## config.mk

```make
export PLATFORM = ihp-sg13g2
export DESIGN_NAME = bram_byte_access_master_flat
export DESIGN_NICKNAME = d
export VERILOG_FILES = /design/src/rtl/bram_byte_access_master_if.sv /design/src/rtl/bram_byte_access_master.sv /design/src/flat_wrapper.sv
export SDC_FILE = /design/constraint.sdc
export NUM_CORES = 1
export LEC_CHECK = 0
export BUFFER_PORTS_ARGS = -buffer_cell sg13g2_buf_2
export CORE_MARGIN = 20
export CORE_UTILIZATION = 25
export CTS_CLUSTER_DIAMETER = 40
export DETAILED_ROUTE_END_ITERATION = 8
export GPL_TIMING_DRIVEN = 0
export SETUP_SLACK_MARGIN = 0.1
export SLEW_MARGIN = 20
export SYNTH_ARGS = -nofsm -noshare
export SYNTH_HDL_FRONTEND = slang
export SYNTH_SLANG_ARGS = --single-unit
```

## constraint.sdc

```tcl
create_clock -name clock -period 2.8 [get_ports clock]
set_clock_uncertainty 0.15 [all_clocks]
set_input_delay 0.14 -clock clock [delete_from_list [all_inputs] [get_ports clock]]
set_output_delay 0.14 -clock clock [all_outputs]
set_load 0.05 [all_outputs]
```

## src/rtl/bram_byte_access_master_if.sv

```systemverilog
// LSU request/response channel plus the byte-enabled BRAM port, bundled for one
// bram_byte_access_master instance (master) and its environment (slave).
interface bram_byte_access_master_if #(
    parameter int ADDR_WIDTH = 8,
    parameter int DATA_WIDTH = 32
);
    logic                    req_valid;
    logic                    req_ready;
    logic                    req_write;
    logic [1:0]              req_size;
    logic                    req_unsigned;
    logic [ADDR_WIDTH+1:0]   req_addr;
    logic [DATA_WIDTH-1:0]   req_wdata;
    logic                    resp_valid;
    logic                    resp_ready;
    logic [DATA_WIDTH-1:0]   resp_rdata;
    logic                    resp_error;
    logic                    mem_readEnable;
    logic                    mem_writeEnable;
    logic [3:0]              mem_writeByteEnable;
    logic [ADDR_WIDTH-1:0]   mem_address;
    logic [DATA_WIDTH-1:0]   mem_writeData;
    logic [DATA_WIDTH-1:0]   mem_readData;

    modport master (
        input  req_valid, req_write, req_size, req_unsigned, req_addr, req_wdata,
        output req_ready,
        output resp_valid, resp_rdata, resp_error,
        input  resp_ready,
        output mem_readEnable, mem_writeEnable, mem_writeByteEnable, mem_address, mem_writeData,
        input  mem_readData
    );

    modport slave (
        output req_valid, req_write, req_size, req_unsigned, req_addr, req_wdata,
        input  req_ready,
        input  resp_valid, resp_rdata, resp_error,
        output resp_ready,
        input  mem_readEnable, mem_writeEnable, mem_writeByteEnable, mem_address, mem_writeData,
        output mem_readData
    );
endinterface

```

## src/rtl/bram_byte_access_master.sv

```systemverilog
// Single-outstanding LSU load/store master for one byte-enabled BRAM port.
// Optional BRAM_MISALIGN_TRAP_EN: misaligned half/word accesses return resp_error instead of aligning.
module bram_byte_access_master #(
    parameter int CORE       = 0,
    parameter int DATA_WIDTH = 32,  // only 32 is supported
    parameter int ADDR_WIDTH = 8
) (
    input  logic                        clock,
    input  logic                        reset,
    bram_byte_access_master_if.master   bus
);
    typedef enum logic [1:0] {IDLE, ACCESS, WAIT, RESP} state_t;

    state_t          state;
    logic            write_p0;
    logic [1:0]      size_p0;
    logic            uns_p0;
    logic [1:0]      off_p0;
    logic            req_err;
    logic [31:0]     unused_core;

    assign unused_core = 32'(CORE);

    function automatic logic [3:0] byte_enable(input logic [1:0] size, input logic [1:0] off);
        case (size)
            2'b00:   return 4'b0001 << off;
            2'b01:   return 4'b0011 << {off[1], 1'b0};
            2'b10:   return 4'b1111;
            default: return 4'b0000;
        endcase
    endfunction

    function automatic logic [DATA_WIDTH-1:0] lane_wdata(input logic [1:0] size,
                                                         input logic [DATA_WIDTH-1:0] w);
        case (size)
            2'b00:   return {4{w[7:0]}};
            2'b01:   return {2{w[15:0]}};
            default: return w;
        endcase
    endfunction

    function automatic logic [DATA_WIDTH-1:0] load_extend(input logic [1:0] size, input logic uns,
                                                          input logic [1:0] off,
                                                          input logic [DATA_WIDTH-1:0] rd);
        logic [DATA_WIDTH-1:0]        sh;
        logic signed [7:0]            b;
        logic signed [15:0]           h;
        logic signed [DATA_WIDTH-1:0] ext;
        sh  = rd;
        ext = rd;
        case (size)
            2'b00: begin
                sh  = rd >> {off, 3'b000};
                b   = sh[7:0];
                ext = b;
                if (uns) ext = {24'd0, sh[7:0]};
            end
            2'b01: begin
                sh  = rd >> {off[1], 4'b0000};
                h   = sh[15:0];
                ext = h;
                if (uns) ext = {16'd0, sh[15:0]};
            end
            default: ext = rd;
        endcase
        return ext;
    endfunction

    always_comb begin
        req_err = (bus.req_size == 2'b11);
`ifdef BRAM_MISALIGN_TRAP_EN
        if (bus.req_size == 2'b01 && bus.req_addr[0])          req_err = 1'b1;
        if (bus.req_size == 2'b10 && bus.req_addr[1:0] != 2'b00) req_err = 1'b1;
`endif
    end

    always_ff @(posedge clock) begin
        if (reset) begin
            state                   <= IDLE;
            bus.req_ready           <= 1'b0;
            bus.mem_readEnable      <= 1'b0;
            bus.mem_writeEnable     <= 1'b0;
            bus.mem_writeByteEnable <= 4'b0000;
            bus.mem_address         <= '0;
            bus.mem_writeData       <= '0;
            bus.resp_valid          <= 1'b0;
            bus.resp_rdata          <= '0;
            bus.resp_error          <= 1'b0;
        end else begin
            case (state)
                IDLE: begin
                    bus.req_ready <= 1'b1;
                    if (bus.req_valid && bus.req_ready) begin
                        bus.req_ready <= 1'b0;
                        write_p0      <= bus.req_write;
                        size_p0       <= bus.req_size;
                        uns_p0        <= bus.req_unsigned;
                        off_p0        <= bus.req_addr[1:0];
                        if (req_err) begin
                            // Rejected requests never touch the BRAM
                            state          <= RESP;
                            bus.resp_valid <= 1'b1;
                            bus.resp_error <= 1'b1;
                            bus.resp_rdata <= '0;
                        end else begin
                            state                   <= ACCESS;
                            bus.mem_address         <= bus.req_addr[ADDR_WIDTH+1:2];
                            bus.mem_readEnable      <= !bus.req_write;
                            bus.mem_writeEnable     <= bus.req_write;
                            bus.mem_writeByteEnable <= bus.req_write ?
                                byte_enable(bus.req_size, bus.req_addr[1:0]) : 4'b0000;
                            bus.mem_writeData       <= lane_wdata(bus.req_size, bus.req_wdata);
                        end
                    end
                end
                // ---- ACCESS: strobes visible to the BRAM for exactly this cycle
                ACCESS: begin
                    bus.mem_readEnable      <= 1'b0;
                    bus.mem_writeEnable     <= 1'b0;
                    bus.mem_writeByteEnable <= 4'b0000;
                    if (write_p0) begin
                        state          <= RESP;
                        bus.resp_valid <= 1'b1;
                        bus.resp_error <= 1'b0;
                        bus.resp_rdata <= '0;
                    end else begin
                        state <= WAIT;
                    end
                end
                // ---- WAIT: BRAM read data valid, align and extend into the response
                WAIT: begin
                    state          <= RESP;
                    bus.resp_valid <= 1'b1;
                    bus.resp_error <= 1'b0;
                    bus.resp_rdata <= load_extend(size_p0, uns_p0, off_p0, bus.mem_readData);
                end
                // ---- RESP: hold until the consumer takes it
                RESP: begin
                    if (bus.resp_ready) begin
                        state          <= IDLE;
                        bus.resp_valid <= 1'b0;
                        bus.req_ready  <= 1'b1;
                    end
                end
                default: state <= IDLE;
            endcase
        end
    end
endmodule

```

## src/flat_wrapper.sv

```systemverilog
// flat-port wrapper written by rule: the top's interface ports become plain ports
module bram_byte_access_master_flat 
#(
    parameter int CORE       = 0,
    parameter int DATA_WIDTH = 32,                         
    parameter int ADDR_WIDTH = 8
)
  (clock, reset, bus_req_valid, bus_req_write, bus_req_size, bus_req_unsigned, bus_req_addr, bus_req_wdata, bus_req_ready, bus_resp_valid, bus_resp_rdata, bus_resp_error, bus_resp_ready, bus_mem_readEnable, bus_mem_writeEnable, bus_mem_writeByteEnable, bus_mem_address, bus_mem_writeData, bus_mem_readData);
  bram_byte_access_master_if #(.ADDR_WIDTH(ADDR_WIDTH), .DATA_WIDTH(DATA_WIDTH)) bus_i ();
  input  logic clock;
  input  logic reset;
  input wire logic [$bits(bus_i.req_valid)-1:0] bus_req_valid;
  input wire logic [$bits(bus_i.req_write)-1:0] bus_req_write;
  input wire logic [$bits(bus_i.req_size)-1:0] bus_req_size;
  input wire logic [$bits(bus_i.req_unsigned)-1:0] bus_req_unsigned;
  input wire logic [$bits(bus_i.req_addr)-1:0] bus_req_addr;
  input wire logic [$bits(bus_i.req_wdata)-1:0] bus_req_wdata;
  output wire logic [$bits(bus_i.req_ready)-1:0] bus_req_ready;
  output wire logic [$bits(bus_i.resp_valid)-1:0] bus_resp_valid;
  output wire logic [$bits(bus_i.resp_rdata)-1:0] bus_resp_rdata;
  output wire logic [$bits(bus_i.resp_error)-1:0] bus_resp_error;
  input wire logic [$bits(bus_i.resp_ready)-1:0] bus_resp_ready;
  output wire logic [$bits(bus_i.mem_readEnable)-1:0] bus_mem_readEnable;
  output wire logic [$bits(bus_i.mem_writeEnable)-1:0] bus_mem_writeEnable;
  output wire logic [$bits(bus_i.mem_writeByteEnable)-1:0] bus_mem_writeByteEnable;
  output wire logic [$bits(bus_i.mem_address)-1:0] bus_mem_address;
  output wire logic [$bits(bus_i.mem_writeData)-1:0] bus_mem_writeData;
  input wire logic [$bits(bus_i.mem_readData)-1:0] bus_mem_readData;
  assign bus_i.req_valid = bus_req_valid;
  assign bus_i.req_write = bus_req_write;
  assign bus_i.req_size = bus_req_size;
  assign bus_i.req_unsigned = bus_req_unsigned;
  assign bus_i.req_addr = bus_req_addr;
  assign bus_i.req_wdata = bus_req_wdata;
  assign bus_req_ready = bus_i.req_ready;
  assign bus_resp_valid = bus_i.resp_valid;
  assign bus_resp_rdata = bus_i.resp_rdata;
  assign bus_resp_error = bus_i.resp_error;
  assign bus_i.resp_ready = bus_resp_ready;
  assign bus_mem_readEnable = bus_i.mem_readEnable;
  assign bus_mem_writeEnable = bus_i.mem_writeEnable;
  assign bus_mem_writeByteEnable = bus_i.mem_writeByteEnable;
  assign bus_mem_address = bus_i.mem_address;
  assign bus_mem_writeData = bus_i.mem_writeData;
  assign bus_i.mem_readData = bus_mem_readData;
  bram_byte_access_master #(.CORE(CORE), .DATA_WIDTH(DATA_WIDTH), .ADDR_WIDTH(ADDR_WIDTH)) u_core (.clock(clock), .reset(reset), .bus(bus_i));
endmodule
```

Word level (Yosys, flattened, before mapping)
Index checks and enable logic that the tools add are counted.
{ "op_classes": {"reduce_logical": 15, "bitwise_logic": 2, "shifts": 4, "n_mux": 34, "n_eq_ne": 12} }
{ "ops": {"columns": ["cell", "n"], "rows": [
  ["two-way mux 32 bit", 5],
  ["one-hot mux 32 bit (2 select lines)", 2],
  ["one-hot mux 32 bit (3 select lines)", 1],
  [">> shifter 32 x 5 -> 16 bit", 1],
  [">> shifter 32 x 5 -> 8 bit", 1],
  ["two-way mux 1 bit", 12],
  ["two-way mux 4 bit", 3],
  ["one-hot mux 4 bit (3 select lines)", 1],
  ["AND reduction 3 bit", 3],
  ["== test 2 bit, second input constant", 4],
  ["one-hot mux 2 bit (4 select lines)", 1],
  ["one-hot mux 4 bit (2 select lines)", 1],
  ["AND reduction 4 bit", 2],
  ["== test 2 x 1 -> 1 bit, second input constant", 3],
  ["zero test 2 bit", 3],
  ["two-way mux 2 bit", 3],
  ["inequality test 2 x 1 -> 1 bit, second input constant", 3],
  ["one-hot mux 1 bit (2 select lines)", 3],
  ["inequality test 2 bit, second input constant", 2],
  ["one-hot mux 1 bit (4 select lines)", 1],
  ["AND reduction 2 bit", 2],
  ["nonzero test 2 bit", 2],
  ["left shift 1 x 2 -> 4 bit, first input constant", 1],
  ["left shift 2 x 2 -> 4 bit, first input constant", 1],
  ["5 further kinds", 6]
]} }
{ "totals": {"output_inout_bits": 81, "reg_bits": 89, "wordCells": 81, "in_bits": 82} }

Logic depth before layout (Yosys ltp)
Gate-level depths: netlist of the first run.
{ "depth": {"depth_word": 6, "mapped_depth": 7, "ltp_nobuf": 4} }

Worst setup path after synthesis of the first run
Ideal clock, no wire load.
{ "synth_timing": {"path_type": "reg2reg", "start": "register u_core.bus.req_ready (netlist name)", "end": "register u_core.bus.resp_rdata[27] (netlist name)", "required_ns": 2.523, "path_stages_with_launch": 7, "path_buffers": 2, "setup_ns": 0.127, "path_slack_ns": 1.493, "period_less_slack_ns": 1.307, "t_arrival_ns": 1.030, "path_cell_list": "dfrbpq_1 nand4_1 a22oi_1 buf_8 buf_16 nand3b_1 nand3_1"} }
{ "synth_between": {"elab_chain_cells": 3} }
{ "synth_rtl": {"columns": ["element", "line", "source"], "rows": [
  ["logical AND 1 bit", "bram_byte_access_master.sv:93", "if (bus.req_valid && bus.req_ready) begin"],
  ["inequality test 2 x 1 -> 1 bit (no source line)", null, null],
  ["AND reduction 4 bit (no source line)", null, null]
]} }
Every way passes these cells.
A chain may end at the register's enable or synchronous reset.

Final worst setup path of the first run
{ "layout_timing": {"start": "input bus_req_size[1]", "end": "register u_core.state[1]"} }
{ "layout_between": {"elab_chain_cells": 4} }
{ "layout_rtl": {"columns": ["element", "line", "source"], "rows": [
  ["start, declared", "flat_wrapper.sv:14", "input wire logic [$bits(bus_i.req_size)-1:0] bus_req_size;"],
  ["== test 2 bit", "bram_byte_access_master.sv:70", "req_err = (bus.req_size == 2'b11);"],
  ["two-way mux 2 bit", "bram_byte_access_master.sv:99", "if (req_err) begin"],
  ["two-way mux 2 bit", "bram_byte_access_master.sv:93", null],
  ["one-hot mux 2 bit (4 select lines)", "bram_byte_access_master.sv:90", "case (state)"],
  ["end signal, assigned", "bram_byte_access_master.sv:79", "state <= IDLE;"],
  ["end signal, assigned", "bram_byte_access_master.sv:101", "state <= RESP;"],
  ["end signal, assigned", "bram_byte_access_master.sv:106", "state <= ACCESS;"],
  ["end, declared", "bram_byte_access_master.sv:14", "state_t state;"]
]} }
Every way passes these cells. The select of a mux whose other input is x is not followed.

==> results of run 1 <==
[cell usage after synthesis]
master,instances,area [um2]
nor3_2,1,16.3
nand2b_1,4,36.3
nand3_1,24,218
o21ai_1,31,281
and4_1,1,14.5
buf_4,4,58.1
a21o_1,10,127
dfrbpq_1,89,4360
a221oi_1,3,43.5
buf_2,12,109
nand2b_2,1,14.5
a22oi_1,12,130
nand3b_1,35,445
and2_1,13,118
nor2b_2,1,12.7
inv_1,19,103
or2_1,1,9.07
nand4_1,10,109
and3_1,3,38.1
buf_1,28,203
nor3_1,26,236
tiehi,1,7.26
buf_8,4,94.3
nor2_1,39,283
or3_1,1,12.7
nor2b_1,9,81.6
buf_16,2,90.7
mux2_1,41,744
nor2_2,1,10.9
nand2_1,85,617
a21oi_1,38,345
nor4_1,1,10.9
[flip-flops by register name, summed over array words and instances (netlist names)]
register,cells
u_core.bus.resp_valid,1
u_core.size_p0,2
u_core.bus.mem_address,8
u_core.bus.resp_rdata,32
u_core.off_p0,2
u_core.bus.mem_writeData,32
u_core.uns_p0,1
u_core.bus.resp_error,1
u_core.bus.mem_writeByteEnable,4
u_core.state,2
u_core.bus.mem_writeEnable,1
u_core.bus.mem_readEnable,1
u_core.write_p0,1
u_core.bus.req_ready,1
[worst paths after layout]
check / to / depth (start not counted)
worst max-delay path: u_core.state[1] / 6
worst min-delay path: u_core.bus.mem_writeData[17] / 4
worst max register to register: u_core.bus.resp_rdata[29] / 9
worst min register to register: u_core.bus.resp_rdata[5] / 2
[layout make-up]
cell class | count | area (um2) | share of cell area
Sequential cell | 89 | 4360 | 0.331
Multi-Input combinational cell | 391 | 3950 | 0.300
Timing Repair Buffer | 262 | 2780 | 0.211
Clock buffer | 17 | 749 | 0.0568
Tie cell | 89 | 646 | 0.0490
Buffer | 50 | 555 | 0.0421
Inverter | 19 | 103 | 0.00784
Clock inverter | 7 | 38.1 | 0.00289
[routing by layer]
layer | track usage | up-vias | wire [um]
Metal5 | 0 | - | 7
Metal4 | 0.00252 | 2 | 1240
Metal3 | 0.0967 | 156 | 10700
Metal2 | 0.180 | 2410 | 14600
Metal1 | - | 2611 | -
[logic make-up after synthesis]
kind of cell / count (synthesis) / share of synthesized area
AND/OR/NAND/NOR: 256 / 0.254
AO/OA/AOI/OAI: 94 / 0.103
flip-flops: 89 / 0.486
buffers and inverters: 69 / 0.0734
multiplexers: 41 / 0.0828
other: 1 / 0.000808
[per-stage QoR]
| step | instance area [um2] | setup WS, ns |
|---|---|---|
| finish | 13200 | 1.06 |
| global route | 13200 | 0.962 |
| CTS | 13200 | 1.09 |
| detailed placement | 11300 | 1.13 |
| global placement | 11100 | 1.47 |
| floorplan | 9620 | 1.49 |
[what timing repair did]
action                     CTS  global route
hold buffers                65             0
setup endpoints to repair    0             0
hold endpoints to repair    69             0
[critical path: cells and delay by family]
kind | cells | cell delay [ns]
AO/OA/AOI/OAI | 1 | 0.07
AND/OR/NAND/NOR | 1 | 0.23
buffers and inverters | 4 | 1.33
[power by group]
group / total [mW] / internal [mW] / switching, mW
clock: 1.28 / 0.862 / 0.419
sequential: 2.01 / 1.96 / 0.0554
combinational: 1.33 / 0.562 / 0.767
==> summary.txt, run 1 <==
Worst setup path
  – Max stage delay cell, worst path: dlygate4sd3_1
  – CP Max Fanout: 6
  – CP Class: in -> reg
  – CP max stage delay: 0.48 ns
  – CP most frequent cell: dlygate4sd3_1
  – Critical Path RT: 2.83 ns
  – Critical-path cell list: dlygate4sd3_1 -> buf_8 -> nand4_1 -> dlygate4sd3_1 -> a21oi_1 -> dlygate4sd3_1
  – Critical Path Start Type: primary input
  – FF-to-FF Start: u_core.off_p0[1]
  – Worst R2R Setup Slack: 1.12 ns
  – Crit end category: flop
  – WP data arrival: 1.77 ns
  – Crit path launch: bus_req_size[1]

GRT
  – Gr ovfl total: 0
  – Initial antenna violation count: 0
  – Pin count of the biggest net entering global routing: 17
  – Vias in the first global route: 5,235
  – GRT Overall Usage: 0.0676
  – First-pass GRT wire length: 39.0 mm

Route
  – DRC: 0
  – Per-cell routed wire length: 28.7 um
  – DRT Pass-1 Iters: 4
  – Detailed Route WL: 26.5 mm
  – Routed vias/inst: 5.60
  – Routed Antenna Nets: 0
  – Drt initial violations: 369
  – Via Count: 5,179

Synthesis
  – Sequential share of the synthesized area: 0.486
  – Ys Warns: 1
  – Synthesized cell area: 0.00898 mm2
  – Register bit total from synthesis: 89
  – Syn avg cell area: 16.3 um2
  – Mapped Cells: 550
  – Netlist cell types: 32

Final layout
  – Ant. Diodes: 0
  – Layout cell share with drive strength beyond 1: 0.218
  – Final Non-Filler Cells: 924
  – Most frequent cells in the layout: buf_2, dfrbpq_1, tiehi
  – Finished Core Util: 0.376
  – Commonest non-fill, non-tap cell in the layout: buf_2
  – Filler cell count in the final layout: 2,240
  – Post-layout net count: 1,001
  – Area Overhead vs Synth: 46.8%

Power
  – Total power: 4.63 mW
  – VDD IR max: 12.0 mV
  – Pwr/cell area: 351 mW/mm2
  – Leakage: 1450 nW

Floorplan
  – Core area: 0.0350 mm2
  – Row count: 49
  – Die Y: 230 um
  – Die width: 230 um
  – Tap cells: 0
  – IO Pins: 163
  – Die area: 0.0527 mm2
  – Starting Density: 0.256

CTS
  – # H-tree levels: 4
  – Clock sink count: 89
  – CTS Buf Count: 17
  – Worst-path clk slew: 0.03 ns
  – Post-CTS setup buffer count: 0
  – CTS resizes: 0
  – CTS tree: built
  – Clock latency on the worst-skew pair: 0.30 ns
  – Root buffer cell: buf_8
  – Clock Path Buffers: 2

Timing
  – Worst hold margin: 0.00265 ns
  – Unrepaired setup endpoints after global routing: no
  – Fmax: 574 MHz
  – Worst-Margin Slew: 0.316 ns
  – Fin Setup TNS: 0 ns
  – Max-fanout violation count: 1
  – Fin crit period: 1.74 ns
  – Final hold vios: 0
  – Max-slew violations: 0
  – Setup-failing EPs final: 0
  – Fin crit share: 0.622
  – Rel. slew slack: 0.874

Run
  – # Max-Cap Violations: 0

Worst hold path
  – Worst min path class: in -> reg
  – Origin of the worst min-delay path: bus_req_wdata[17]

Status
  – Status: finished with violations
  – Failing checks: max-fanout violations

Place
  – Post-detail-place hpwl: 21.2 mm
  – Port bufs: 158
  – Final RePlAce weighted congestion: 0.484
  – DP Cell Count: 835
Note: power is estimated with default switching activity, not from simulation.
==> inputs of run 2 (changes only) <==
- clock period: 2.8 -> 1.68 ns (I/O delays scaled with it)
==> run 2 against run 1 <==
Net effect: the run still ends with max-fanout violations unresolved; sequential cell count is the same; critical path depth grew 5; clock-buffer cell count is the same; non-clock buffer count grew 22; die area is the same; final cell count grew 2.4%; via count grew 1.0%; hold slack gained 0.054 ns; wire length grew 1.4%; first-iteration DRC count grew 3.3%; sequential share of layout area shrank 0.86 points; clock power grew 66%; critical path type unchanged; largest cell class unchanged.
==> summary.txt, run 2 (synthesis results as in run 1) <==
Floorplan
  – IO Pins: 163 (unchanged)
  – Tap cells: 0 (unchanged)
  – Die width: 230 um (unchanged)
  – Die area: 0.0527 mm2 (unchanged)
  – Row count: 49 (unchanged)
  – Core area: 0.0350 mm2 (unchanged)
  – Starting Density: 0.256 (unchanged)
  – Die Y: 230 um (unchanged)

Run
  – # Max-Cap Violations: 0 (unchanged)

Timing
  – Fin crit period: 1.47 ns
  – Worst-Margin Slew: 0.319 ns (+0.00290 ns)
  – Fin crit share: 0.877
  – Fmax: 678 MHz
  – Fin Setup TNS: 0 ns (unchanged)
  – Rel. slew slack: 0.873 (-0.00116)
  – Worst hold margin: 0.0565 ns (+0.0539 ns)
  – Setup-failing EPs final: 0 (unchanged)
  – Final hold vios: 0 (unchanged)
  – Unrepaired setup endpoints after global routing: no
  – Max-slew violations: 0 (unchanged)
  – Max-fanout violation count: 1 (unchanged)

Worst setup path
  – FF-to-FF Start: u_core.off_p0[1]
  – R2r endpoint: u_core.bus.resp_rdata[29]
  – Worst R2R Setup Slack: 0.22 ns (-0.90 ns)
  – Critical Path RT: 1.69 ns (-1.14 ns)
  – Worst-case reg-to-reg path depth: 9 (unchanged)
  – CP most frequent cell: buf_2
  – Max stage delay cell, worst path: dlygate4sd3_1
  – CP Class: in -> reg
  – CP endpoint: u_core.bus.mem_writeData[30]
  – Crit path launch: bus_req_valid
  – Crit end category: flop
  – Critical-path cell list: dlygate4sd3_1 -> buf_2 -> and2_1 -> buf_1 -> and3_1 -> buf_4 -> buf_2 -> buf_2 -> buf_2 -> nand2_1 -> a21oi_1
  – CP max stage delay: 0.36 ns (-0.12 ns)
  – WP data arrival: 1.49 ns (-0.28 ns)
  – Critical Path Start Type: primary input
  – CP Max Fanout: 8 (+2)

Place
  – Dpl cell area: 0.0113 mm2 (unchanged)
  – Port bufs: 158 (unchanged)
  – Final RePlAce weighted congestion: 0.484 (unchanged)
  – Post-detail-place hpwl: 21.2 mm (unchanged)

Final layout
  – Filler cell count in the final layout: 2,213 (-1.2%)
  – Top flop regs: u_core.bus.mem_writeData x32, u_core.bus.resp_rdata x32, u_core.bus.mem_address x8
  – Most frequent cells in the layout: buf_2, tiehi, dfrbpq_1
  – Commonest non-fill, non-tap cell in the layout: buf_2
  – Final Cell Area: 0.0135 mm2 (+2.7%)
  – Post-layout net count: 1,023 (+2.2%)
  – Ant. Diodes: 0 (unchanged)
  – Area Overhead vs Synth: 50.8%
  – Layout cell share with drive strength beyond 1: 0.224 (+0.00657)

GRT
  – First-pass GRT wire length: 39.5 mm (+1.3%)
  – Gr ovfl total: 0 (unchanged)
  – GRT Overall Usage: 0.0683 (+0.000758)
  – Initial antenna violation count: 0 (unchanged)
  – Pin count of the biggest net entering global routing: 17 (unchanged)
  – Vias in the first global route: 5,358 (+2.3%)

Power
  – Total power: 7.76 mW (+68%)
  – Leakage: 1440 nW (-0.98%)
  – Pwr/cell area: 573 mW/mm2 (+63%)
  – VDD IR max: 21.6 mV (+80%)

Route
  – Routed Antenna Nets: 0 (unchanged)
  – DRT Pass-1 Iters: 4 (unchanged)
  – Routed vias/inst: 5.53 (-1.3%)
  – Per-cell routed wire length: 28.4 um (-0.92%)
  – Detailed Route WL: 26.9 mm (+1.4%)
  – Drt initial violations: 381 (+3.3%)
  – DRC: 0 (unchanged)
  – Via Count: 5,233 (+1.0%)

Status
  – Failing checks: max-fanout violations
  – Status: finished with violations

CTS
  – Clock latency on the worst-skew pair: 0.30 ns (about the same)
  – # H-tree levels: 4 (unchanged)
  – CTS tree: built
  – CTS Buf Count: 17 (unchanged)
  – Clock sink count: 89 (unchanged)
  – Root buffer cell: buf_8
  – Worst-path clk slew: 0.03 ns (about the same)
  – Clock Path Buffers: 2 (unchanged)

Worst hold path
  – Worst min path class: in -> reg
-- run 2: changes by cell type in the layout (fill, tap and decap cells not counted), sizes merged --
cell	delta
dlygate4sd3	+16
buf	+6
-- run 2: worst max-delay path: cells and delay by family --
family,cells,cell delay (ns)
AO/OA/AOI/OAI,1,0.08
buffers and inverters,7,1.00
AND/OR/NAND/NOR,3,0.33
-- run 2: timing repair --
action	4_1_cts	5_1_grt
gates resized for setup	5	11
pin swaps	1	1
setup endpoints to repair	34	36
setup buffers	0	6
hold buffers	81	0
endpoints found under the hold margin	88	0
-- run 2: layout make-up --
cell class / count / area [um2] / area share
buffer: 50 / 561 / 0.0414
clock buffer: 17 / 749 / 0.0553
clock inverter: 7 / 38.1 / 0.00281
inverter: 19 / 105 / 0.00777
multi-input combinational: 391 / 3960 / 0.293
sequential: 89 / 4360 / 0.322
tie: 89 / 646 / 0.0477
timing repair buffer: 284 / 3120 / 0.230
-- run 2: how the worst min path moves through the flow --
stage                     startpoint                           end  slack, ns  depth (start not counted)
floorplan            bus_req_addr[1]              u_core.off_p0[1]       0.03                          2
global placement    bus_req_unsigned                 u_core.uns_p0        0.1                          3
detailed placement  bus_req_unsigned                 u_core.uns_p0       0.11                          3
CTS                            reset  u_core.bus.mem_writeData[31]       0.04                          3
global route                   reset  u_core.bus.mem_writeData[31]       0.06                          3
finish                         reset  u_core.bus.mem_writeData[31]       0.06                          3
-- run 2: layer usage --
| metal | wire length, um | share of wire | global-route usage | vias to the layer above |
|---|---|---|---|---|
| Metal5 | 0 | 0 | 0 | - |
| Metal3 | 10700 | 0.40 | 0.0977 | 190 |
| Metal1 | - | - | - | 2658 |
| Metal2 | 14600 | 0.54 | 0.180 | 2385 |
| Metal4 | 1670 | 0.062 | 0.00562 | 0 |
-- run 2: where the power goes --
part | internal [mW] | switching, mW | total (mW)
sequential | 3.27 | 0.0925 | 3.36
combinational | 0.978 | 1.29 | 2.27
clock | 1.44 | 0.692 | 2.13
total | 5.68 | 2.08 | 7.76
-- run 2: per-stage QoR --
stage          setup WS [ns]  utilization  cells
3_5_place_dp         0.00730        0.324    835
2_1_floorplan          0.373            -    638
4_1_cts                0.114        0.384    940
3_3_place_gp           0.346        0.315    796
5_1_grt                0.103        0.387    946
6_report               0.206        0.387    946
==> inputs of run 3 (changes only) <==
- clock period: 1.68 -> 1.24 ns (I/O delays scaled with it)
==> run 3 against run 2 <==
Net effect: the run ends with max-fanout violations, negative setup slack unresolved; via count up 5.5%; non-clock buffer count up 44; worst setup slack worse by 0.28 ns; largest cell class is now buffers; largest power group unchanged.
==> summary.txt, run 3 (synthesis results as in run 1) <==
Status
  – Status: finished with violations
  – Failing checks: max-fanout violations, negative setup slack

Worst setup path
  – FF-to-FF Start: u_core.off_p0[1]
  – Crit path launch: u_core.off_p0[1]
  – Worst R2R Setup Slack: -0.08 ns (-0.30 ns)
  – R2r endpoint: u_core.bus.resp_rdata[21]
  – CP endpoint: u_core.bus.resp_rdata[21]
  – Crit end category: flop
  – CP Max Fanout: 7 (-1)
  – CP Class: reg -> reg
  – Max stage delay cell, worst path: dfrbpq_2
  – WP data arrival: 1.33 ns (-0.16 ns)
  – Critical Path RT: 1.25 ns (-0.44 ns)
  – Worst-case reg-to-reg path depth: 9 (unchanged)
  – Critical-path cell list: buf_8 -> buf_16 -> mux2_1 -> and3_1 -> o21ai_1 -> buf_4 -> buf_8 -> buf_1 -> nand3_1
  – Critical Path Start Type: flop
  – CP max stage delay: 0.19 ns (-0.17 ns)
  – CP most frequent cell: buf_8

CTS
  – Clock latency on the worst-skew pair: 0.29 ns (about the same)
  – # H-tree levels: 4 (unchanged)
  – Clock sink count: 89 (unchanged)
  – Worst-path clk slew: 0.03 ns (about the same)
  – Clock Path Buffers: 2 (unchanged)
  – CTS Buf Count: 17 (unchanged)
  – Root buffer cell: buf_8
  – CTS tree: built

Route
  – DRC: 0 (unchanged)
  – Detailed Route WL: 29.5 mm (+9.7%)
  – Metal3 Wirelength: 11.6 mm (+8.9%)
  – Routed Antenna Nets: 0 (unchanged)
  – Drt initial violations: 351 (-7.9%)
  – Via Count: 5,519 (+5.5%)
  – Per-cell routed wire length: 29.6 um (+4.0%)
  – Wl on Metal2: 16.7 mm (+15%)
  – Routed vias/inst: 5.53 (about the same)
  – WL Metal4: 1.20 mm (-28%)
  – DRT Pass-1 Iters: 4 (unchanged)

Timing
  – Final hold vios: 0 (unchanged)
  – Max-fanout violation count: 1 (unchanged)
  – Fin crit period: 1.32 ns
  – Unrepaired setup endpoints after global routing: yes
  – Fmax: 759 MHz
  – Fin crit share: 1.06
  – Worst-Margin Slew: 0.290 ns (-0.0289 ns)
  – Rel. slew slack: 0.884 (+0.0115)
  – Max-slew violations: 0 (unchanged)
  – Setup-failing EPs final: 74 (+74)
  – Worst setup margin: -0.0773 ns (-0.283 ns)

Final layout
  – Filler cell count in the final layout: 2,004 (-9.4%)
  – Top flop regs: u_core.bus.mem_writeData x32, u_core.bus.resp_rdata x32, u_core.bus.mem_address x8
  – Final Cell Area: 0.0158 mm2 (+17%)
  – Final Non-Filler Cells: 998 (+5.5%)
  – Layout cell share with drive strength beyond 1: 0.390 (+0.166)
  – Ant. Diodes: 0 (unchanged)
  – Post-layout net count: 1,067 (+4.3%)
  – Area Overhead vs Synth: 75.7%
  – Commonest non-fill, non-tap cell in the layout: buf_2
  – Most frequent cells in the layout: buf_2, tiehi, dfrbpq_1

Place
  – Dpl cell area: 0.0115 mm2 (+1.1%)
  – Post-detail-place hpwl: 21.3 mm (+0.54%)
  – Port bufs: 158 (unchanged)
  – DP Cell Count: 835 (unchanged)
  – Final RePlAce weighted congestion: 0.488 (+0.74%)

GRT
  – Initial antenna violation count: 0 (unchanged)
  – First-pass GRT wire length: 41.8 mm (+5.9%)
  – Vias in the first global route: 5,480 (+2.3%)
  – Pin count of the biggest net entering global routing: 17 (unchanged)
  – Gr ovfl total: 0 (unchanged)
  – GRT Overall Usage: 0.0723 (+0.00396)

Power
  – Total power: 11.8 mW (+52%)
  – Leakage: 1360 nW (-5.0%)
  – Pwr/cell area: 745 mW/mm2 (+30%)
  – VDD IR max: 13.8 mV (-36%)

Floorplan
  – Die width: 230 um (unchanged)
  – Starting Density: 0.256 (unchanged)
  – Core area: 0.0350 mm2 (unchanged)
  – Tap cells: 0 (unchanged)
  – Die Y: 230 um (unchanged)
  – Row count: 49 (unchanged)
  – IO Pins: 163 (unchanged)
  – Die area: 0.0527 mm2 (unchanged)

Worst hold path
  – Worst min path class: in -> reg
  – Cells on Worst Hold Path: 5 (+2)

Run
  – # Max-Cap Violations: 0 (unchanged)
==> run 3: cell types whose count changed in the layout (fill, tap and decap cells not counted), sizes merged <==
cell         before  now
buf             270  324
dlygate4sd3      81   79
==> run 3: per-layer routing <==
layer | track usage | vias up | share of wire
Metal1 | - | 2758 | -
Metal2 | 0.194 | 2587 | 0.57
Metal3 | 0.102 | 174 | 0.39
Metal4 | 0.00352 | 0 | 0.041
Metal5 | 0 | - | 0
==> run 3: repair_timing <==
item / CTS / global route
hold endpoints to repair: 87 / 0
hold buffers: 79 / 0
pin swaps: 78 / 33
gates resized for setup: 207 / 57
setup endpoints to repair: 83 / 88
setup buffers: 39 / 13
==> run 3: worst min-delay path by stage <==
stage,slack [ns],from,end
finish,0.03,bus_req_size[1],u_core.state[1]
global route,0.02,bus_req_valid,u_core.bus.req_ready
CTS,0.01,bus_req_size[1],u_core.state[1]
detailed placement,0.09,bus_req_addr[2],u_core.bus.mem_address[0]
global placement,0.08,bus_req_addr[2],u_core.bus.mem_address[0]
floorplan,0.008,bus_req_addr[1],u_core.off_p0[1]
==> run 3: worst max-delay path, delay by kind of cell (launching register included) <==
kind | cells | cell delay, ns
buffers and inverters | 5 | 0.42
muxes | 1 | 0.18
and+or+nand+nor | 2 | 0.17
AOI/OAI and AO/OA | 1 | 0.09
DFF | 1 | 0.19
==> run 3: through the flow <==
| step | hold WS (ns) | TNS (ns) | util | setup slack, ns |
|---|---|---|---|---|
| 2_1_floorplan | 0.00757 | 0 | - | 0.0405 |
| 3_3_place_gp | 0.0827 | -1.62 | 0.319 | -0.0890 |
| 3_5_place_dp | 0.0889 | -22.78 | 0.327 | -0.440 |
| 4_1_cts | 0.0130 | -1.07 | 0.437 | -0.0739 |
| 5_1_grt | 0.0193 | -6.09 | 0.450 | -0.128 |
| 6_report | 0.0260 | -2.32 | 0.450 | -0.0773 |
==> run 3: cell type report <==
class / count / area [um2] / share of cell area
multi-input combinational: 391 / 4520 / 0.287
tie: 89 / 646 / 0.0409
buffer: 50 / 947 / 0.0600
clock buffer: 25 / 807 / 0.0512
timing repair buffer: 328 / 4350 / 0.276
sequential: 89 / 4360 / 0.277
clock inverter: 7 / 38.1 / 0.00241
inverter: 19 / 105 / 0.00667
==> run 3: where the power goes <==
group	internal (mW)	switching, mW
registers	4.43	0.144
logic	2.13	2.04
clock network	2.02	0.990
